Note: the PDK is modified. The flow below ran on ASAP7 with modified .lib files, in which the cells' delays, pin capacitances and power were randomly rescaled. The results are therefore not those of the original ASAP7. The other PDK files (.lef, .gds, wire RC) are unchanged.

$ cat src/rtl/halt_unit_pkg.sv
// Shared CPU definitions used by the retire-side halt detector.
package halt_unit_pkg;

    localparam int unsigned NUM_REGS = 8;
    localparam int unsigned REG_W    = 3;
    localparam int unsigned WORD_W   = 16;

    typedef enum logic [1:0] {
        StRun    = 2'd0,
        StDrain  = 2'd1,
        StHalted = 2'd2
    } halt_state_e;

endpackage

$ cat src/rtl/halt_unit.sv
// Retire-side halt detector: shadows the return register, counts retires and
// raises isHalt once outstanding stores have drained after a halt retires.
module halt_unit
    import halt_unit_pkg::*;
#(
    parameter int unsigned RET_REG   = 1,
    parameter int unsigned DRAIN_MAX = 16
) (
    input  logic              clk,
    input  logic              rst_n,
    input  logic              wb_valid,
    input  logic              wb_is_halt,
    input  logic              wb_we,
    input  logic [REG_W-1:0]  wb_rd,
    input  logic [WORD_W-1:0] wb_data,
    input  logic              mem_busy,
    output logic              fetch_stop,
    output logic              isHalt,
    output logic [WORD_W-1:0] ret_val,
    output logic [31:0]       instret,
    output logic              drain_timeout
);

    localparam int unsigned     CntW     = $clog2(DRAIN_MAX) + 1;
    localparam logic [CntW-1:0] CntLast  = CntW'(DRAIN_MAX - 1);
    localparam logic [REG_W-1:0] RetIdx  = REG_W'(RET_REG);
    // r0 is hardwired zero, so a RET_REG of 0 never captures anything
    localparam logic            RetLive  = (RET_REG != 0);

    halt_state_e       state_q, state_d;
    logic              fetch_stop_q, fetch_stop_d;
    logic              is_halt_q, is_halt_d;
    logic              timeout_q, timeout_d;
    logic [WORD_W-1:0] ret_val_q, ret_val_d;
    logic [31:0]       instret_q, instret_d;
    logic [CntW-1:0]   dcnt_q, dcnt_d;

    always_comb begin
        state_d      = state_q;
        fetch_stop_d = fetch_stop_q;
        is_halt_d    = is_halt_q;
        timeout_d    = timeout_q;
        ret_val_d    = ret_val_q;
        instret_d    = instret_q;
        dcnt_d       = dcnt_q;

        unique case (state_q)
            StRun: begin
                if (wb_valid && wb_we && RetLive && (wb_rd == RetIdx)) begin
                    ret_val_d = wb_data;
                end
                if (wb_valid && (instret_q != 32'hFFFF_FFFF)) begin
                    instret_d = instret_q + 32'd1;
                end
                if (wb_valid && wb_is_halt) begin
                    state_d      = StDrain;
                    fetch_stop_d = 1'b1;
                    dcnt_d       = '0;
                end
            end
            StDrain: begin
                if (!mem_busy) begin
                    state_d   = StHalted;
                    is_halt_d = 1'b1;
                end else if (dcnt_q == CntLast) begin
                    state_d   = StHalted;
                    is_halt_d = 1'b1;
                    timeout_d = 1'b1;
                end else begin
                    dcnt_d = dcnt_q + 1'b1;
                end
            end
            StHalted: begin
                is_halt_d    = 1'b1;
                fetch_stop_d = 1'b1;
            end
            default: begin
                state_d = StRun;
            end
        endcase
    end

    always_ff @(posedge clk) begin
        if (!rst_n) begin
            state_q      <= StRun;
            fetch_stop_q <= 1'b0;
            is_halt_q    <= 1'b0;
            timeout_q    <= 1'b0;
            ret_val_q    <= '0;
            instret_q    <= '0;
            dcnt_q       <= '0;
        end else begin
            state_q      <= state_d;
            fetch_stop_q <= fetch_stop_d;
            is_halt_q    <= is_halt_d;
            timeout_q    <= timeout_d;
            ret_val_q    <= ret_val_d;
            instret_q    <= instret_d;
            dcnt_q       <= dcnt_d;
        end
    end

    assign fetch_stop    = fetch_stop_q;
    assign isHalt        = is_halt_q;
    assign ret_val       = ret_val_q;
    assign instret       = instret_q;
    assign drain_timeout = timeout_q;

endmodule
$ cat config.mk
export PLATFORM = asap7
export DESIGN_NAME = halt_unit
export DESIGN_NICKNAME = d
export VERILOG_FILES = /design/src/rtl/halt_unit_pkg.sv /design/src/rtl/halt_unit.sv
export SDC_FILE = /design/constraint.sdc
export NUM_CORES = 1
export LEC_CHECK = 0
export BC_NLDM_LIB_FILES = /design/modified/asap7sc7p5t_AO_RVT_FF_nldm_211120.lib /design/modified/asap7sc7p5t_INVBUF_RVT_FF_nldm_220122.lib /design/modified/asap7sc7p5t_OA_RVT_FF_nldm_211120.lib /design/modified/asap7sc7p5t_SIMPLE_RVT_FF_nldm_211120.lib /design/modified/asap7sc7p5t_SEQ_RVT_FF_nldm_220123.lib
export BUFFER_PORTS_ARGS = -buffer_cell BUFx2_ASAP7_75t_R
export CAP_MARGIN = 25
export CORE_MARGIN = 1.2
export CORE_UTILIZATION = 40
export CORNER = BC
export DETAILED_ROUTE_END_ITERATION = 16
export PLACE_DENSITY = 0.72
export SLEW_MARGIN = 10
export SYNTH_ARGS = -nofsm -noshare
export SYNTH_HDL_FRONTEND = slang
export SYNTH_SLANG_ARGS = --single-unit
$ cat constraint.sdc
# times in ps, capacitances in fF
create_clock -name clk -period 227 [get_ports clk]
set_clock_uncertainty 5 [all_clocks]
set_input_delay 11.35 -clock clk [delete_from_list [all_inputs] [get_ports clk]]
set_output_delay 11.35 -clock clk [all_outputs]
set_load 5 [all_outputs]
$ cat asap7_excerpts/config.mk
# Excerpt of asap7/config.mk
# The design's config.mk overrides what is set with ?=.
export DONT_USE_CELLS          = *x1p*_ASAP7* *xp*_ASAP7*
export DONT_USE_CELLS          += SDF* ICG*
export MIN_ROUTING_LAYER       ?= M2
export MIN_CLK_ROUTING_LAYER   ?= M4
export MAX_ROUTING_LAYER       ?= M7
$ cat asap7_excerpts/tech.lef
# Excerpt of asap7/lef/asap7_tech_1x_201209.lef
LAYER M1
  TYPE ROUTING ;
  DIRECTION VERTICAL ;
  PITCH 0.036 ;
  WIDTH 0.018 ;
END M1
LAYER M2
  TYPE ROUTING ;
  DIRECTION HORIZONTAL ;
  WIDTH 0.018 ;
  PITCH 0.045 0.036 ;
END M2
LAYER M3
  TYPE ROUTING ;
  DIRECTION VERTICAL ;
  PITCH 0.036 ;
  WIDTH 0.018 ;
END M3
LAYER M4
  TYPE ROUTING ;
  DIRECTION HORIZONTAL ;
  PITCH 0.048 ;
  WIDTH 0.024 ;
END M4
LAYER M5
  TYPE ROUTING ;
  DIRECTION VERTICAL ;
  PITCH 0.048 ;
  WIDTH 0.024 ;
END M5
LAYER M6
  TYPE ROUTING ;
  DIRECTION HORIZONTAL ;
  PITCH 0.064 ;
  WIDTH 0.032 ;
END M6
LAYER M7
  TYPE ROUTING ;
  DIRECTION VERTICAL ;
  PITCH 0.064 ;
  WIDTH 0.032 ;
  TYPE ROUTING ;
  DIRECTION VERTICAL ;
END M7
# Excerpt of asap7/lef/asap7sc7p5t_28_R_1x_220121a.lef
SITE asap7sc7p5t
  CLASS CORE ;
  SIZE 0.054 BY 0.270 ;
END asap7sc7p5t
$ cat asap7_excerpts/setRC.tcl
# Excerpt of asap7/setRC.tcl
# kohm/um and fF/um, for estimates until the routed wires are extracted.
set_layer_rc -layer M2 -resistance 4.62311E-02 -capacitance 1.84542E-01
set_layer_rc -layer M3 -resistance 3.63251E-02 -capacitance 1.53955E-01
set_layer_rc -layer M4 -resistance 2.03083E-02 -capacitance 1.89434E-01
set_layer_rc -layer M5 -resistance 1.93005E-02 -capacitance 1.71593E-01
set_layer_rc -layer M6 -resistance 1.18619E-02 -capacitance 1.76146E-01
set_layer_rc -layer M7 -resistance 1.25311E-02 -capacitance 1.47030E-01
set_wire_rc -signal -resistance 3.23151E-02 -capacitance 1.73323E-01
set_wire_rc -clock -resistance 5.13971E-02 -capacitance 1.44549E-01
$ cat asap7_excerpts/modified/cells.lib
/* Modified .lib (not the original ASAP7 values) */
/* Excerpt of the modified library that the flow read. It holds, for a selection of cell families,
   the type with the most total area after synthesis of run 1. Some cells of the worst setup path
   after synthesis of run 1 are included. Some of that path's arcs have their delay table, with only
   the index points near the path's slews and loads. Further tables are examples, with their first
   few index points only. All files have the units and conditions of the first. Everything else is
   left out. */
/* /design/modified/asap7sc7p5t_AO_RVT_FF_nldm_211120.lib (modified) */
library (asap7sc7p5t_AO_RVT_FF_nldm_211120) {
  delay_model : table_lookup;
  capacitive_load_unit (1,ff);
  leakage_power_unit : "1pW";
  time_unit : "1ps";
  voltage_unit : "1V";
  nom_voltage : 0.77;
  lu_table_template (delay_template_7x7_x1) {
    variable_1 : input_net_transition;
    variable_2 : total_output_net_capacitance;
  }
  cell (AO21x1_ASAP7_75t_R) {
    area : 0.08748;
    leakage_power () {
      value : 89.3965;
    }
    pin (Y) {
      direction : output;
      function : "(A1 * A2) + (B)";
      timing () {
        related_pin : "A1";
        timing_sense : positive_unate;
        timing_type : combinational;
        cell_rise (delay_template_7x7_x1) {
          index_1 ("5, 10");
          index_2 ("0.72, 1.44");
          values ( \
            "12.0594, 14.2841", \
            "12.9181, 15.1464" \
          );
        }
      }
    }
    pin (A1) {
      direction : input;
      capacitance : 0.471206;
      rise_capacitance : 0.471206;
      fall_capacitance : 0.464814;
    }
    pin (A2) {
      direction : input;
      capacitance : 0.481971;
      rise_capacitance : 0.481971;
      fall_capacitance : 0.481841;
    }
    pin (B) {
      direction : input;
      capacitance : 0.482192;
      rise_capacitance : 0.476382;
      fall_capacitance : 0.482192;
    }
  }
}
/* /design/modified/asap7sc7p5t_INVBUF_RVT_FF_nldm_220122.lib (modified) */
library (asap7sc7p5t_INVBUF_RVT_FF_nldm_211120) {
  lu_table_template (delay_template_7x7_x1) {
    variable_1 : input_net_transition;
    variable_2 : total_output_net_capacitance;
  }
  power_lut_template (power_template_7x7_x1) {
    variable_1 : input_transition_time;
    variable_2 : total_output_net_capacitance;
  }
  cell (BUFx2_ASAP7_75t_R) {
    area : 0.0729;
    leakage_power () {
      value : 56.5361;
    }
    pin (Y) {
      direction : output;
      function : "A";
      timing () {
        related_pin : "A";
        timing_sense : positive_unate;
        timing_type : combinational;
        cell_fall (delay_template_7x7_x1) {
          index_1 ("5, 10, 20, 40");
          index_2 ("2.88, 5.76, 11.52");
          values ( \
            "8.58303, 10.6815, 14.4997", \
            "9.48481, 11.5672, 15.3842", \
            "11.2087, 13.2926, 17.0863", \
            "13.8948, 16.0498, 19.8933" \
          );
        }
      }
    }
    pin (A) {
      direction : input;
      capacitance : 0.600124;
      rise_capacitance : 0.600124;
      fall_capacitance : 0.599774;
    }
  }
  cell (INVx1_ASAP7_75t_R) {
    area : 0.04374;
    leakage_power () {
      value : 34.5732;
    }
    pin (Y) {
      direction : output;
      function : "!A";
      timing () {
        related_pin : "A";
        timing_sense : negative_unate;
        timing_type : combinational;
        cell_rise (delay_template_7x7_x1) {
          index_1 ("5, 10");
          index_2 ("0.72, 1.44");
          values ( \
            "3.14032, 4.33438", \
            "4.03397, 5.35117" \
          );
        }
      }
      internal_power () {
        related_pin : "A";
        rise_power (power_template_7x7_x1) {
          index_1 ("5, 10");
          index_2 ("0.72, 1.44, 2.88");
          values ( \
            "0.195142, 0.200979, 0.205768", \
            "0.187889, 0.191401, 0.194956" \
          );
        }
      }
    }
    pin (A) {
      direction : input;
      capacitance : 0.485438;
      rise_capacitance : 0.485411;
      fall_capacitance : 0.485438;
    }
  }
}
/* /design/modified/asap7sc7p5t_OA_RVT_FF_nldm_211120.lib (modified) */
library (asap7sc7p5t_OA_RVT_FF_nldm_211120) {
  lu_table_template (delay_template_7x7_x1) {
    variable_1 : input_net_transition;
    variable_2 : total_output_net_capacitance;
  }
  cell (OA211x2_ASAP7_75t_R) {
    area : 0.11664;
    leakage_power () {
      value : 142.831;
    }
    pin (Y) {
      direction : output;
      function : "(A1 * B * C) + (A2 * B * C)";
    }
    pin (A1) {
      direction : input;
      capacitance : 0.535754;
      rise_capacitance : 0.531273;
      fall_capacitance : 0.535754;
    }
    pin (A2) {
      direction : input;
      capacitance : 0.564715;
      rise_capacitance : 0.564366;
      fall_capacitance : 0.564715;
    }
    pin (B) {
      direction : input;
      capacitance : 0.432647;
      rise_capacitance : 0.432647;
      fall_capacitance : 0.425988;
    }
    pin (C) {
      direction : input;
      capacitance : 0.442788;
      rise_capacitance : 0.442788;
      fall_capacitance : 0.434751;
    }
  }
  cell (OA31x2_ASAP7_75t_R) {
    area : 0.2187;
    pin (Y) {
      direction : output;
      function : "(A1 * B1) + (A2 * B1) + (A3 * B1)";
      timing () {
        related_pin : "A3";
        timing_sense : positive_unate;
        timing_type : combinational;
        cell_fall (delay_template_7x7_x1) {
          index_1 ("10, 20, 40");
          index_2 ("5.76, 11.52");
          values ( \
            "20.1301, 26.1123", \
            "22.3474, 28.298", \
            "25.6731, 31.7932" \
          );
        }
      }
    }
    pin (A1) {
      direction : input;
      capacitance : 0.96709;
      rise_capacitance : 0.949144;
      fall_capacitance : 0.96709;
    }
    pin (A2) {
      direction : input;
      capacitance : 0.971354;
      rise_capacitance : 0.955601;
      fall_capacitance : 0.971354;
    }
    pin (A3) {
      direction : input;
      capacitance : 1.1471;
      rise_capacitance : 1.1471;
      fall_capacitance : 1.14553;
    }
    pin (B1) {
      direction : input;
      capacitance : 0.550602;
      rise_capacitance : 0.550602;
      fall_capacitance : 0.543154;
    }
  }
}
/* /design/modified/asap7sc7p5t_SIMPLE_RVT_FF_nldm_211120.lib (modified) */
library (asap7sc7p5t_SIMPLE_RVT_FF_nldm_250407) {
  lu_table_template (delay_template_7x7) {
    variable_1 : input_net_transition;
    variable_2 : total_output_net_capacitance;
  }
  power_lut_template (power_template_7x7) {
    variable_1 : input_transition_time;
    variable_2 : total_output_net_capacitance;
  }
  cell (AND2x2_ASAP7_75t_R) {
    area : 0.08748;
    pin (Y) {
      direction : output;
      function : "(A * B)";
      timing () {
        related_pin : "B";
        timing_sense : positive_unate;
        timing_type : combinational;
        cell_rise (delay_template_7x7) {
          index_1 ("5, 10");
          index_2 ("1.44, 2.88");
          values ( \
            "8.14946, 9.55584", \
            "8.96414, 10.3644" \
          );
        }
      }
    }
    pin (A) {
      direction : input;
      capacitance : 0.469387;
      rise_capacitance : 0.469387;
      fall_capacitance : 0.460016;
    }
    pin (B) {
      direction : input;
      capacitance : 0.478919;
      rise_capacitance : 0.478195;
      fall_capacitance : 0.478919;
    }
  }
  cell (AND3x1_ASAP7_75t_R) {
    area : 0.08748;
    cell_leakage_power : 52.2307;
    leakage_power () {
      value : 52.2307;
    }
    pin (Y) {
      direction : output;
      function : "(A * B * C)";
    }
    pin (A) {
      direction : input;
      capacitance : 0.542257;
      rise_capacitance : 0.54151;
      fall_capacitance : 0.542257;
    }
    pin (B) {
      direction : input;
      capacitance : 0.508331;
      rise_capacitance : 0.508331;
      fall_capacitance : 0.499059;
    }
    pin (C) {
      direction : input;
      capacitance : 0.535696;
      rise_capacitance : 0.535696;
      fall_capacitance : 0.525787;
    }
  }
  cell (NAND2x1_ASAP7_75t_R) {
    area : 0.08748;
    cell_leakage_power : 56.9578;
    leakage_power () {
      value : 56.9578;
    }
    pin (Y) {
      direction : output;
      function : "(!A) + (!B)";
      timing () {
        related_pin : "A";
        timing_sense : negative_unate;
        timing_type : combinational;
        cell_rise (delay_template_7x7) {
          index_1 ("5, 10, 20");
          index_2 ("0.72, 1.44, 2.88");
          values ( \
            "5.42846, 6.83004, 9.55451", \
            "6.57579, 7.98574, 10.7288", \
            "8.60601, 10.2836, 13.1348" \
          );
        }
      }
      internal_power () {
        related_pin : "B";
        rise_power (power_template_7x7) {
          index_1 ("5, 10, 20");
          index_2 ("0.72, 1.44");
          values ( \
            "0.238273, 0.260509", \
            "0.217319, 0.236611", \
            "0.209911, 0.221452" \
          );
        }
      }
    }
    pin (A) {
      direction : input;
      capacitance : 0.981872;
      rise_capacitance : 0.981872;
      fall_capacitance : 0.951232;
    }
    pin (B) {
      direction : input;
      capacitance : 0.9833;
      rise_capacitance : 0.981835;
      fall_capacitance : 0.9833;
    }
  }
  cell (NOR3x1_ASAP7_75t_R) {
    area : 0.16038;
    cell_leakage_power : 51.8808;
    leakage_power () {
      value : 51.8808;
    }
    pin (Y) {
      direction : output;
      function : "(!A * !B * !C)";
      timing () {
        related_pin : "A";
        timing_sense : negative_unate;
        timing_type : combinational;
        cell_rise (delay_template_7x7) {
          index_1 ("5, 10, 20");
          index_2 ("0.72, 1.44, 2.88");
          values ( \
            "6.15615, 8.05024, 11.6915", \
            "7.40646, 9.32592, 12.9775", \
            "8.9861, 11.5128, 15.7003" \
          );
        }
      }
    }
    pin (A) {
      direction : input;
      capacitance : 1.03337;
      rise_capacitance : 1.03337;
      fall_capacitance : 1.02997;
    }
    pin (B) {
      direction : input;
      capacitance : 1.00547;
      rise_capacitance : 0.969998;
      fall_capacitance : 1.00547;
    }
    pin (C) {
      direction : input;
      capacitance : 0.977184;
      rise_capacitance : 0.93785;
      fall_capacitance : 0.977184;
    }
  }
  cell (OR4x1_ASAP7_75t_R) {
    area : 0.10206;
    cell_leakage_power : 80.5823;
    leakage_power () {
      value : 80.5823;
    }
    pin (Y) {
      direction : output;
      function : "(A) + (B) + (C) + (D)";
      timing () {
        related_pin : "B";
        timing_sense : positive_unate;
        timing_type : combinational;
        cell_fall (delay_template_7x7) {
          index_1 ("10, 20, 40");
          index_2 ("2.88, 5.76");
          values ( \
            "28.3908, 35.3604", \
            "30.27, 37.2466", \
            "33.8188, 40.8898" \
          );
        }
      }
      timing () {
        related_pin : "D";
        timing_sense : positive_unate;
        timing_type : combinational;
        cell_fall (delay_template_7x7) {
          index_1 ("20, 40, 80");
          index_2 ("1.44, 2.88, 5.76");
          values ( \
            "26.9826, 31.1202, 38.0797", \
            "29.1279, 33.3252, 40.344", \
            "32.1942, 36.4962, 43.6667" \
          );
        }
      }
    }
    pin (A) {
      direction : input;
      capacitance : 0.683207;
      rise_capacitance : 0.683207;
      fall_capacitance : 0.681595;
    }
    pin (B) {
      direction : input;
      capacitance : 0.638191;
      rise_capacitance : 0.62623;
      fall_capacitance : 0.638191;
    }
    pin (C) {
      direction : input;
      capacitance : 0.636827;
      rise_capacitance : 0.623653;
      fall_capacitance : 0.636827;
    }
    pin (D) {
      direction : input;
      capacitance : 0.655661;
      rise_capacitance : 0.641337;
      fall_capacitance : 0.655661;
    }
  }
  cell (XNOR2x2_ASAP7_75t_R) {
    area : 0.16038;
    cell_leakage_power : 169.802;
    leakage_power () {
      value : 169.802;
    }
    pin (Y) {
      direction : output;
      function : "(A * B) + (!A * !B)";
      timing () {
        related_pin : "B";
        timing_sense : non_unate;
        timing_type : combinational;
        cell_rise (delay_template_7x7) {
          index_1 ("10, 20");
          index_2 ("1.44, 2.88");
          values ( \
            "14.3537, 15.8493", \
            "16.0923, 17.587" \
          );
        }
      }
    }
    pin (A) {
      direction : input;
      capacitance : 0.757568;
      rise_capacitance : 0.753081;
      fall_capacitance : 0.757568;
    }
    pin (B) {
      direction : input;
      capacitance : 0.710038;
      rise_capacitance : 0.710038;
      fall_capacitance : 0.642752;
    }
  }
}
/* /design/modified/asap7sc7p5t_SEQ_RVT_FF_nldm_220123.lib (modified) */
library (asap7sc7p5t_SEQ_RVT_FF_nldm_220123) {
  lu_table_template (delay_template_7x7) {
    variable_1 : input_net_transition;
    variable_2 : total_output_net_capacitance;
  }
  power_lut_template (passive_power_template_7x1) {
    variable_1 : input_transition_time;
  }
  cell (DFFHQNx1_ASAP7_75t_R) {
    area : 0.2916;
    leakage_power () {
      value : 138.642;
    }
    pin (QN) {
      direction : output;
      function : "IQN";
      timing () {
        related_pin : "CLK";
        timing_sense : non_unate;
        timing_type : rising_edge;
        cell_fall (delay_template_7x7) {
          index_1 ("5, 10");
          index_2 ("2.88, 5.76, 11.52");
          values ( \
            "35.7463, 43.3659, 56.0747", \
            "37.0617, 44.6804, 57.3765" \
          );
        }
      }
    }
    pin (CLK) {
      direction : input;
      capacitance : 0.52723;
      rise_capacitance : 0.522623;
      fall_capacitance : 0.52723;
      internal_power () {
        when : "(!D * !QN)";
        fall_power (passive_power_template_7x1) {
          index_1 ("5, 10, 20");
          values ( \
            "0.978117, 0.970222, 0.963195" \
          );
        }
      }
    }
    pin (D) {
      direction : input;
      capacitance : 0.627563;
      rise_capacitance : 0.627563;
      fall_capacitance : 0.625449;
    }
    ff (IQN,IQNN) {
      clocked_on : "CLK";
      next_state : "!D";
    }
  }
}
Results with the modified .lib:
# Word-level counts from Yosys, hierarchy flattened
# Index checks and enable logic that the tools add are counted.
# word_totals
register_bits,58
output_inout_bits,51
# classes
n_eq_ne,9
muxes,13
bitwise_logic,1
add_sub_neg,2
n_reduce_logical,15
# op_table
op,n
"32-bit by 1-bit adder with 32-bit output, second input constant",1
"32-bit != test, second input constant",1
5-bit two-way mux,3
5-bit case mux with 2 select lines,1
2-bit AND reduction,4
2-bit two-way mux,3
"2-bit != test, second input constant",3
2-bit case mux with 3 select lines,1
3-bit AND reduction,2
2-bit nonzero test,3
"5-bit by 1-bit adder with 5-bit output, second input constant",1
"5-bit by 4-bit equality test with 1-bit output, second input constant",1
1-bit logical AND,4
1-bit case mux with 2 select lines,2
4-bit AND reduction,1
"3-bit by 1-bit equality test with 1-bit output, second input constant",1
1-bit two-way mux,3
"3-bit != test, second input constant",1
"2-bit by 1-bit equality test with 1-bit output, second input constant",1
"2-bit equality test, second input constant",1
2-bit logical NOT,1
1-bit inverter,1

# Depth between registers and ports, before layout
# Gate-level depths: netlist of run 1.
# logic_depth
depth_word,4
ltp_mapped,7
mapped_depth_nobuf,5

# Worst setup path before layout of run 1
# Ideal clock, no wire load.
# synth_timing
path_kind,register to register
from,"register instret_q[23], in the netlist instret[23]"
to,"register instret_q[0], in the netlist instret[0]"
path_slack_ps,47.8
required_ps,209.4
n_path_buf,1
setup_ps,12.6
path_stages_with_launch,7
t_arrival_ps,161.5
path_cell_list,DFFHQNx1 OR4x1 OR4x1 OA31x2 BUFx2 XNOR2x2 AND2x2
# synth_via
elab_chain_cells,3
# synth_rtl
item,line,text
"start, declared",halt_unit.sv:35,"logic [31:0] instret_q, instret_d;"
"start signal, assigned",halt_unit.sv:98,instret_q <= instret_d;
32-bit != test,halt_unit.sv:52,if (wb_valid && (instret_q != 32'hFFFF_FFFF)) begin
1-bit logical AND,halt_unit.sv:52,
2-bit AND reduction (no source line),--,
# No other way between the ends.
# A chain may end at the register's enable or synchronous reset.

# Worst setup path after layout of run 1
# layout_timing
from,"register instret_q[2], in the netlist instret[2]"
to,"register instret_q[5], in the netlist instret[5]"
# layout_via
elab_chain_cells,3
elab_cells_between_ends,4
cone_classes,1 x add/sub; 1 x eq/ne; 2 x reduce/logical
# layout_rtl
item
branches (longest 3 deep; another with 32-bit by 1-bit adder with 32-bit output)
# Parallel ways; which one is timed is not known.

# Use of the excerpt's cells after synthesis of run 1
# synth_cell_usage
lib_cell,n,total_area_um2
DFFHQNx1,58,16.913
INVx1,63,2.756
NAND2x1,29,2.537
OA211x2,20,2.333
AO21x1,24,2.100
AND3x1,23,2.012
OR4x1,18,1.837
NOR3x1,9,1.443
AND2x2,14,1.225
OA31x2,5,1.094
BUFx2,15,1.094
XNOR2x2,2,0.321
types not in the excerpt (18),69,7.640
all cells,349,43.303

# Worst setup path after synthesis of run 1, arc by arc
# Ideal clock, no wire load.
# synth_path_start
path_kind,register to register
launch_clk_at_ps,0.0
# synth_arcs
lib_cell,arc,edges,input_transition_ps,fanout,output_load_fF,arc_delay_ps,out_arrival_ps
DFFHQNx1,CLK to QN,rise to fall,0.0,5,2.90,34.5,34.5
OR4x1,D to Y,fall to fall,21.4,6,4.30,34.7,69.2
OR4x1,B to Y,fall to fall,24.1,5,4.43,34.8,104.0
OA31x2,A3 to Y,fall to fall,24.7,10,5.87,23.2,127.2
BUFx2,A to Y,fall to fall,16.8,10,6.97,13.5,140.7
XNOR2x2,B to Y,fall to rise,11.2,1,0.48,13.6,154.3
AND2x2,B to Y,rise to rise,4.1,1,0.63,7.2,161.5
# synth_capture
t_arrival_ps,161.5
required_ps,209.4
path_slack_ps,47.8

Results with the modified .lib:
==> impl_metrics.yaml, run 1 <==
global_route:
  grt.total_usage_pct: 6.87
  grt_overflow: 0
  grt_pass1_vias: 3208
  top_usage_layer: "M2"
  grt_util_m3_pct: 12.9
  grt_max_degree: 58
  grt_pass1_wl_um: 1500
  gr-usage-m2_pct: 15.5
  gr-usage-m4_pct: 2.35
pwr:
  p_leak_nw: 31.1
  ir_drop_mv: 6.13
  power.density_nw_per_um2: 17400
  p_total_w: 0.000952
cells_and_area:
  nets: 478
  fillCellCount: 547
  final_core_util_pct: 53.1
  layout.cells.non_filler: 532
  fin_area_um2: 54.7
  multiInputGateArea_um2: 22.4
  drive_above_1_share_pct: 40.2
  seq_area_um2: 16.9
  area_delta_synth_final_pct: 26.4
  antenna_cells: 0
floorplanning:
  die_y_um: 12.8
  dieArea_um2: 164
  core-area_um2: 103
  io_pins: 76
  row_count: 37
  die_width_um: 12.8
  start_util_pct: 42.0
worst_setup_path:
  reg2reg_from: "instret[2]$_SDFFE_PN0P_"
  reg2regPathDepth: 5
  crit_path_max_incr_delay_ps: 42
  critPathCaptureType: "register"
  critical_path_required_ps: 239
  crit_chain: "OR5x2 -> OR3x1 -> OA31x2 -> AO21x1 -> AOI21x1"
  path_class: "reg -> reg"
  cp_top_family: "simple AND/OR/NAND/NOR gates"
  regToRegSetupSlack_ps: 29
  cp_slowest_cell: "OR5x2"
  reg2reg_to: "instret[5]$_SDFFE_PN0P_"
  critPathMaxFanout: 19
  startpoint_type: "register"
  crit_buf_inv: 0
  arrival_ps: 210
place:
  numPortBuffers: 75
  placed_cell_area_um2: 49.8
  gp_congestion: 0.578
  place_inst: 483
  place_hpwl_um: 679
clocking:
  cts.clk_slew.worst_paths_ps: 15
  cts-root-buf: "BUFx2"
  clock_sinks: 58
  cts_tree: "built"
  cts_buffer_depth: 2
  h-tree-depth: 3
  clk_latency_ps: 25
  numCtsBuffers: 9
  cts_setup_buffers: 0
routing:
  dr_total_vias: 3533
  drc: 0
  routed_wl_um: 927
  final_antenna_net_count: 0
  via_per_inst: 6.64
  drt_iter0_drc: 73
  drtPass1Iterations: 2
  avgRoutedWirePerCell_um: 1.74
logic_synthesis:
  yosysWarningCount: 1
  synth_cell_types: 30
  synth.area.top_cells: "DFFHQNx1 (39%), INVx1 (6.4%), NAND2x1 (5.9%)"
  ys.flop_type: "DFFHQNx1"
  synth_nets: 374
  synth_cells: 349
  async_flop_share_pct: 0
  synth_top_area_share_pct: 39.1
  yosysSeqAreaShare_pct: 39.1
  synth_top_area_cell: "DFFHQNx1"
  synth_seq_cells: 58
  postSynthAreaPerCell_um2: 0.124
  synth_area_um2: 43.3
timing:
  slew_headroom_pct: 72.7
  grt_setup_unrepaired: "false"
  fin_crit_ps: 198
  slew_viol_final: 0
  fin_crit_sh_pct: 87.1
  setup_tns_ps: 0
  max_freq_mhz: 5060
  hold_viol: 0
  setup_viol: 0
  worst_slew_pin_slew_ps: 87.4
run_status:
  status: "finished clean"
flow_run:
  cap_violations: 0
worst_hold_path:
  min_path_cells: 4
  holdCritPathClass: "in -> reg"
  worstHoldStart: "mem_busy"
  holdPathEnd: "drain_timeout$_SDFFE_PN0P_"
==> repair_timing <==
item                                    in CTS  in global routing
hold buffers                                29                  4
resized for setup                            0                  0
endpoints found under the setup margin       0                  0
hold endpoints to repair                    16                  4
==> cells in the mapped netlist (7+ instances only) <==
library cell and number:
DFFHQNx1 58, OR2x2 7, AND2x2 14, NAND2x1 29, AO21x1 24, AND3x1 23
INVx1 63, OA211x2 20, BUFx2 15, OR4x1 18, NOR2x1 9, OR3x1 13
NOR3x1 9
==> flip-flops by register name, summed over array words and instances, names as in the netlist <==
name / flops
instret: 32
ret_val: 16
dcnt_q: 5
state_q: 2
drain_timeout: 1
fetch_stop: 1
isHalt: 1
==> how the worst max path moves through the flow <==
stage                             start                        to  slack [ps]  cells past startpoint
5_1_grt         instret[0]$_SDFFE_PN0P_   instret[5]$_SDFFE_PN0P_          23                      5
3_3_place_gp    instret[2]$_SDFFE_PN0P_  instret[29]$_SDFFE_PN0P_          33                      5
2_1_floorplan  instret[23]$_SDFFE_PN0P_   instret[0]$_SDFFE_PN0P_          48                      6
3_5_place_dp    instret[2]$_SDFFE_PN0P_   instret[5]$_SDFFE_PN0P_          30                      5
4_1_cts         instret[2]$_SDFFE_PN0P_   instret[5]$_SDFFE_PN0P_          32                      5
6_report        instret[2]$_SDFFE_PN0P_   instret[5]$_SDFFE_PN0P_          29                      5
==> worst reg2reg max path: stages (launching register included) <==
cell	delay, ps
DFFHQNx1	36
OR5x2	42
OR3x1	38
OA31x2	33
AO21x1	27
AOI21x1	9
==> final cells by class <==
| class | instances | area share [%] |
|---|---|---|
| Multi-Input combinational cell | 211 | 40.9 |
| Clock inverter | 4 | 1.62 |
| Timing Repair Buffer | 110 | 14.7 |
| Sequential cell | 58 | 30.9 |
| Tap cell | 74 | 3.94 |
| Clock buffer | 12 | 2.96 |
| Inverter | 63 | 5.03 |
==> kinds of logic (layout without fill, tap and decap cells) <==
| family | after synthesis | after routing | share of synthesized area (%) |
|---|---|---|---|
| AOI/OAI and AO/OA | 69 | 69 | 19.2 |
| xor gates and xnor gates | 2 | 2 | 0.741 |
| buffers and inverters | 80 | 189 | 9.29 |
| DFF | 58 | 58 | 39.1 |
| and+or+nand+nor | 140 | 140 | 31.8 |
==> stage by stage <==
| stage | hold slack, ps | setup WS, ps |
|---|---|---|
| final | 3.77 | 29.3 |
| after global routing | 2.22 | 22.7 |
| after CTS | 0.101 | 31.9 |
| after detailed placement | 21.3 | 30.3 |
| after global placement | 21.2 | 33.2 |
| after floorplan | 14.0 | 47.8 |
==> cells in the final DEF (no fill, tap or decap), drive strengths merged <==
cell type,netlist,routed
OR4,18,18
AND2,14,14
AOI221,1,1
AOI211,1,1
INV,63,65
OR3,13,13
AO21,26,26
AND5,3,3
OA211,20,20
OA31,5,5
OAI21,1,1
AO32,3,3
NOR2,9,9
OA21,4,4
XNOR2,2,2
NAND2,29,29
BUF,17,122
NAND3,3,3
NOR3,9,9
AND3,23,23
DFFHQN,58,58
AOI21,4,4
AND4,6,6
OR2,7,7
OAI22,1,1
CKINVDC,0,2
AO31,3,3
OR5,6,6
==> layer usage <==
metal / wire length (µm) / share of wire, %
M2: 375 / 40
M3: 436 / 47
M4: 77 / 8.3
M5: 37 / 4.0
M6: 0 / 0
M7: 0 / 0
==> power breakdown <==
group          leakage, nW  switching [W]  internal, W  total (W)
logic                 21.0      0.0000439    0.0000386  0.0000825
clock network         1.31       0.000176     0.000158   0.000334
registers             8.78     0.00000589     0.000530   0.000536
total                 31.1       0.000225     0.000727   0.000952
Power figures use the tool's default switching activity.
==> run 2: changes to the inputs <==
MAX_ROUTING_LAYER = M5   (was not set)
Results with the modified .lib:
==> run 2 against run 1 <==
  * Flip-flop and latch count is the same
  * Critical endpoint unchanged
  * Via count shrank 1.5%
  * Cell count shrank 0.38%
  * Global-route usage grew 2.1 points
  * Register-to-register slack is essentially flat
  * Utilization shrank 1.1 points
  * Largest cell class unchanged
  * Non-clock buffer count shrank 2
==> impl_metrics.yaml, run 2 (synthesized netlist as in run 1, its figures left out) <==
worst_setup_path:
  crit_buf_inv: 0
  critical_path_required_ps: 238
  crit_path_max_incr_delay_ps: 42
  path_class: "reg -> reg"
  reg2reg_to: "instret[5]$_SDFFE_PN0P_"
  reg2reg_from: "instret[2]$_SDFFE_PN0P_"
  crit_chain: "OR5x2 -> OR3x1 -> OA31x2 -> AO21x1 -> AOI21x1"
  cp_slowest_cell: "OR5x2"
  arrival_ps: 208
  reg2regPathDepth: 5
  critPathMaxFanout: 19
  cp_top_family: "simple AND/OR/NAND/NOR gates"
  startpoint_type: "register"
  regToRegSetupSlack_ps: 30
  critPathCaptureType: "register"
  crit_start: "instret[2]$_SDFFE_PN0P_"
place:
  placed_cell_area_um2: 49.8
  gp_congestion: 0.609
  numPortBuffers: 75
  place_hpwl_um: 680
  dp_slack_ps: 30.3
  place_inst: 483
clocking:
  numCtsBuffers: 9
  cts.clk_slew.worst_paths_ps: 13
  clk_latency_ps: 24
  cts_tree: "built"
  cts-root-buf: "BUFx2"
  cts-resized-gates: 0
  h-tree-depth: 3
  cts_hold_buf: 23
  cts_setup_buffers: 0
  cts_buffer_depth: 2
  clock_sinks: 58
worst_hold_path:
  holdCritPathClass: "in -> reg"
  holdPathEnd: "fetch_stop$_SDFFE_PN0P_"
  worstHoldStart: "wb_is_halt"
  min_path_cells: 4
timing:
  fin_crit_sh_pct: 86.7
  setup_tns_ps: 0
  holdWs_ps: 1.64
  slew_headroom_pct: 75.0
  worst_slew_pin_slew_ps: 80.0
  worst_slack_ps: 30.1
  grt_setup_unrepaired: "false"
  hold_viol: 0
  max_freq_mhz: 5080
  fin_crit_ps: 197
  slew_viol_final: 0
  setup_viol: 0
cells_and_area:
  antenna_cells: 0
  nets: 476
  final_common_cell: "BUFx2"
  drive_above_1_share_pct: 39.7
  layout.cells.non_filler: 530
  multiInputGateArea_um2: 22.4
  most-common-layout-cells: "BUFx2 (115), INVx1 (64), DFFHQNx1 (58), NAND2x1 (29), AO21x1 (24)"
  fin_area_um2: 53.6
  area_delta_synth_final_pct: 23.9
  seq_area_um2: 16.9
  fillCellCount: 564
  largest_register_ffs: 32
global_route:
  grt_pass1_vias: 3232
  grt_pass1_wl_um: 1500
  grt.total_usage_pct: 9.01
  grt_overflow: 0
  grt_max_degree: 58
routing:
  final_antenna_net_count: 0
  wl_m4_um: 71
  avgRoutedWirePerCell_um: 1.78
  dr_total_vias: 3480
  highest_layer: "M5"
  drtPass1Iterations: 3
  drt_iter0_drc: 88
  wl_m2_um: 383
  via_per_inst: 6.57
  drc: 0
  routed_wl_um: 942
  dr_wl_m3_um: 441
floorplanning:
  die_width_um: 12.8
  die_y_um: 12.8
  dieArea_um2: 164
  core-area_um2: 103
  io_pins: 76
  row_count: 37
  start_util_pct: 42.0
pwr:
  ir_drop_mv: 6.26
  power.density_nw_per_um2: 16300
  p_leak_nw: 30.5
flow_run:
  cap_violations: 0
run_status:
  status: "finished clean"
[run 2: changes by cell type in the layout (fill, tap and decap cells not counted), sizes merged]
cell,before,now
BUF,122,119
CKINVDC,2,0
INV,65,68
[run 2: through the flow]
| stage | total power (W) | util (%) |
|---|---|---|
| after floorplan | 0.000609 | - |
| after global placement | 0.000625 | 48.4 |
| after detailed placement | 0.000626 | 48.4 |
| after CTS | 0.000877 | 51.5 |
| after global routing | 0.000898 | 52.1 |
| final | 0.000876 | 52.1 |
[run 2: area by class of cell]
cell class	count	area share, %
multi-input combinational	211	41.7
sequential	58	31.5
timing repair buffer	108	14.7
inverter	63	5.14
tap	74	4.02
clock buffer	11	2.15
clock inverter	5	0.734
[run 2: worst max-delay path by stage]
stage / cells past startpoint / to
after floorplan: 6 / instret[0]$_SDFFE_PN0P_
after global placement: 5 / instret[29]$_SDFFE_PN0P_
after detailed placement: 5 / instret[5]$_SDFFE_PN0P_
after CTS: 5 / instret[21]$_SDFFE_PN0P_
after global routing: 5 / instret[5]$_SDFFE_PN0P_
final: 5 / instret[5]$_SDFFE_PN0P_
[run 2: worst reg2reg max path: stages (launching register included)]
cell	delay (ps)
DFFHQNx1	35
OR5x2	42
OR3x1	39
OA31x2	32
AO21x1	28
AOI21x1	9
[run 2: power by group]
part / total (W) / leakage (nW) / internal, W / switching, W
clock network: 0.000256 / 0.859 / 0.000105 / 0.000151
logic: 0.0000822 / 20.9 / 0.0000382 / 0.0000440
registers: 0.000537 / 8.78 / 0.000532 / 0.00000593
total: 0.000876 / 30.5 / 0.000675 / 0.000201
[run 2: metal layers]
metal / GRT usage (%) / up-vias
M4: 2.37 / 56
M7: - / -
M2: 15.7 / 1842
M6: - / 0
M1: - / 1404
M3: 12.8 / 178
M5: 3.06 / 0
==> run 3: changes to the inputs <==
ABC_AREA = 1   (was not set)
PLACE_DENSITY = 0.71   (was 0.72)
Results with the modified .lib:
==> run 3 against run 2 <==
  * Largest cell class unchanged
  * Clock power is 22% higher
  * Critical path depth is 4 higher
  * Via count is 9.4% higher
  * Register-to-register slack better by 45 ps
  * Sequential power hardly changed
  * Maximum frequency is 29% higher
  * Synthesized cell count is 26% higher
  * Global-route usage is 0.098 points lower
  * Die area is 16% higher
  * Area after synthesis is 20% higher
  * Sequential share of layout area is 5.0 points lower
  * Total power is 8.7% higher
==> impl_metrics.yaml, run 3 <==
run_status:
  status: "finished clean"
logic_synthesis:
  yosysMostFrequentCell: "NAND2x1"
  synth_nets: 465
  synth_area_um2: 51.8
  synth_seq_cells: 58
  synth_top_area_cell: "DFFHQNx1"
  ys.flop_type: "DFFHQNx1"
  synth_top_area_share_pct: 32.6
  yosysSeqAreaShare_pct: 32.6
  synth_cells: 440
  postSynthAreaPerCell_um2: 0.118
  synth.area.top_cells: "DFFHQNx1 (33%), NAND2x1 (13%), AND2x2 (7.9%)"
  synth.cells.most_frequent: "NAND2x1 (79), INVx1 (66), DFFHQNx1 (58)"
  async_flop_share_pct: 0
  yosysWarningCount: 1
  synth_cell_types: 22
flow_run:
  cap_violations: 0
routing:
  dr_total_vias: 3806
  highest_layer: "M5"
  avgRoutedWirePerCell_um: 1.66
  final_antenna_net_count: 0
  drt_iter0_drc: 37
  wl_m4_um: 76
  routed_wl_um: 1060
  drtPass1Iterations: 4
  via_per_inst: 5.98
  dr_wl_m3_um: 475
  drc: 0
  wl_m2_um: 472
pwr:
  p_sw_w: 0.000241
  p_seq_share_pct: 56.7
  power.density_nw_per_um2: 14900
  p_leak_nw: 35.3
  swShare_pct: 25.3
  p_comb_share_pct: 10.4
  internal_power_w: 0.000710
  ir_drop_mv: 8.16
  p_total_w: 0.000952
  p_clk_share_pct: 32.9
worst_setup_path:
  critPathCaptureType: "register"
  path_depth: 9
  arrival_ps: 161
  critical_path_required_ps: 236
  reg2regPathDepth: 9
  critPathMaxFanout: 24
  crit_start: "instret[15]$_SDFFE_PN0P_"
  crit_chain: "NOR2x1 -> AND2x2 -> AND2x2 -> AND2x4 -> NAND2x2 -> NAND2x2 -> BUFx3 -> NAND2x1 -> AOI21x1"
  cp_top_family: "simple AND/OR/NAND/NOR gates"
  cp_slowest_cell: "DFFHQNx1"
  crit_path_max_incr_delay_ps: 41
  reg2reg_from: "instret[15]$_SDFFE_PN0P_"
  crit_buf_inv: 1
  startpoint_type: "register"
  path_class: "reg -> reg"
cells_and_area:
  layout.cells.non_filler: 636
  fillCellCount: 629
  final_common_cell: "BUFx2"
  drive_above_1_share_pct: 40.3
  largest_register_ffs: 32
  area_delta_synth_final_pct: 23.0
  most-common-layout-cells: "BUFx2 (108), NAND2x1 (79), INVx1 (66), DFFHQNx1 (58), AND2x2 (47)"
  antenna_cells: 0
  nets: 574
clocking:
  cts-root-buf: "BUFx4"
  cts_buffer_depth: 2
  cts_tree: "built"
  cts-resized-gates: 0
  cts_setup_buffers: 0
  h-tree-depth: 3
  clk_latency_ps: 25
  clock_sinks: 58
  numCtsBuffers: 9
  cts.clk_slew.worst_paths_ps: 10
place:
  place_hpwl_um: 802
  gp_congestion: 0.614
  numPortBuffers: 75
  place_inst: 587
timing:
  max_freq_mhz: 6570
  grt_setup_unrepaired: "false"
  worst_slew_pin_slew_ps: 113
  hold_viol: 0
  slew_viol_final: 0
  setup_tns_ps: 0
  slew_headroom_pct: 64.7
  setup_viol: 0
  fin_crit_sh_pct: 67.1
  fin_crit_ps: 152
  holdWs_ps: 1.79
global_route:
  grt_pass1_wl_um: 1690
  grt_max_degree: 35
  grt_overflow: 0
  grt_pass1_vias: 3615
  grt.total_usage_pct: 8.91
worst_hold_path:
  min_path_cells: 4
  holdCritPathClass: "in -> reg"
  worstHoldStart: "mem_busy"
floorplanning:
  start_util_pct: 41.5
  row_count: 41
  core-area_um2: 125
  dieArea_um2: 190
  die_y_um: 13.8
  io_pins: 76
  die_width_um: 13.8
## run 3: final timing paths
check,end,slack [ps]
hold / removal,state_q[1]$_SDFFE_PN0P_,2
hold reg to reg,dcnt_q[4]$_SDFFE_PN0P_,28
setup / recovery,instret[22]$_SDFFE_PN0P_,75
setup reg to reg,instret[22]$_SDFFE_PN0P_,75
## run 3: worst reg2reg max path: stages (launching register included)
cell	delay (ps)
DFFHQNx1	41
NOR2x1	12
AND2x2	10
AND2x2	10
AND2x4	9
NAND2x2	5
NAND2x2	6
BUFx3	15
NAND2x1	20
AOI21x1	8
## run 3: power by group through the flow
stage          Combinational, W  Clock [W]  Sequential, W
2_1_floorplan         0.0000714          0       0.000554
3_3_place_gp          0.0000880          0       0.000554
3_5_place_dp          0.0000883          0       0.000554
4_1_cts               0.0000980   0.000318       0.000540
5_1_grt                0.000103   0.000330       0.000540
6_report              0.0000987   0.000313       0.000540
## run 3: layout make-up
type	instances	area, µm²	share of cell area (%)
Clock buffer	10	1.24	1.94
Clock inverter	6	1.31	2.06
Inverter	67	2.97	4.66
Multi-Input combinational cell	303	30.9	48.4
Sequential cell	58	16.9	26.5
Tap cell	82	2.39	3.75
Timing Repair Buffer	110	8.05	12.6
## run 3: logic make-up (layout without fill, tap and decap cells)
kind of cell / after synthesis / in the layout / share of synthesized area [%]
buffers and inverters: 79 / 193 / 7.77
AO/OA/AOI/OAI: 62 / 62 / 13.6
flip-flops: 58 / 58 / 32.6
AND/OR/NAND/NOR: 219 / 219 / 39.1
XOR/XNOR: 22 / 22 / 6.81
## run 3: per-layer routing
layer | global-route usage (%) | up-vias
M7 | - | -
M6 | - | 0
M5 | 2.28 | 0
M4 | 2.47 | 32
M3 | 12.6 | 162
M2 | 16.1 | 2008
M1 | - | 1604
## run 3: what timing repair did
action,CTS,global route
hold buffers,29,4
setup endpoints to repair,0,0
endpoints found under the hold margin,17,4
## run 3: metrics by stage
step | setup slack, ps | util (%) | cell area [µm²]
2_1_floorplan | 90.3 | - | 51.8
3_3_place_gp | 79.6 | 47.1 | 58.8
3_5_place_dp | 76.9 | 47.1 | 58.8
4_1_cts | 77.4 | 50.8 | 63.5
5_1_grt | 72.0 | 51.0 | 63.8
6_report | 74.7 | 51.0 | 63.8
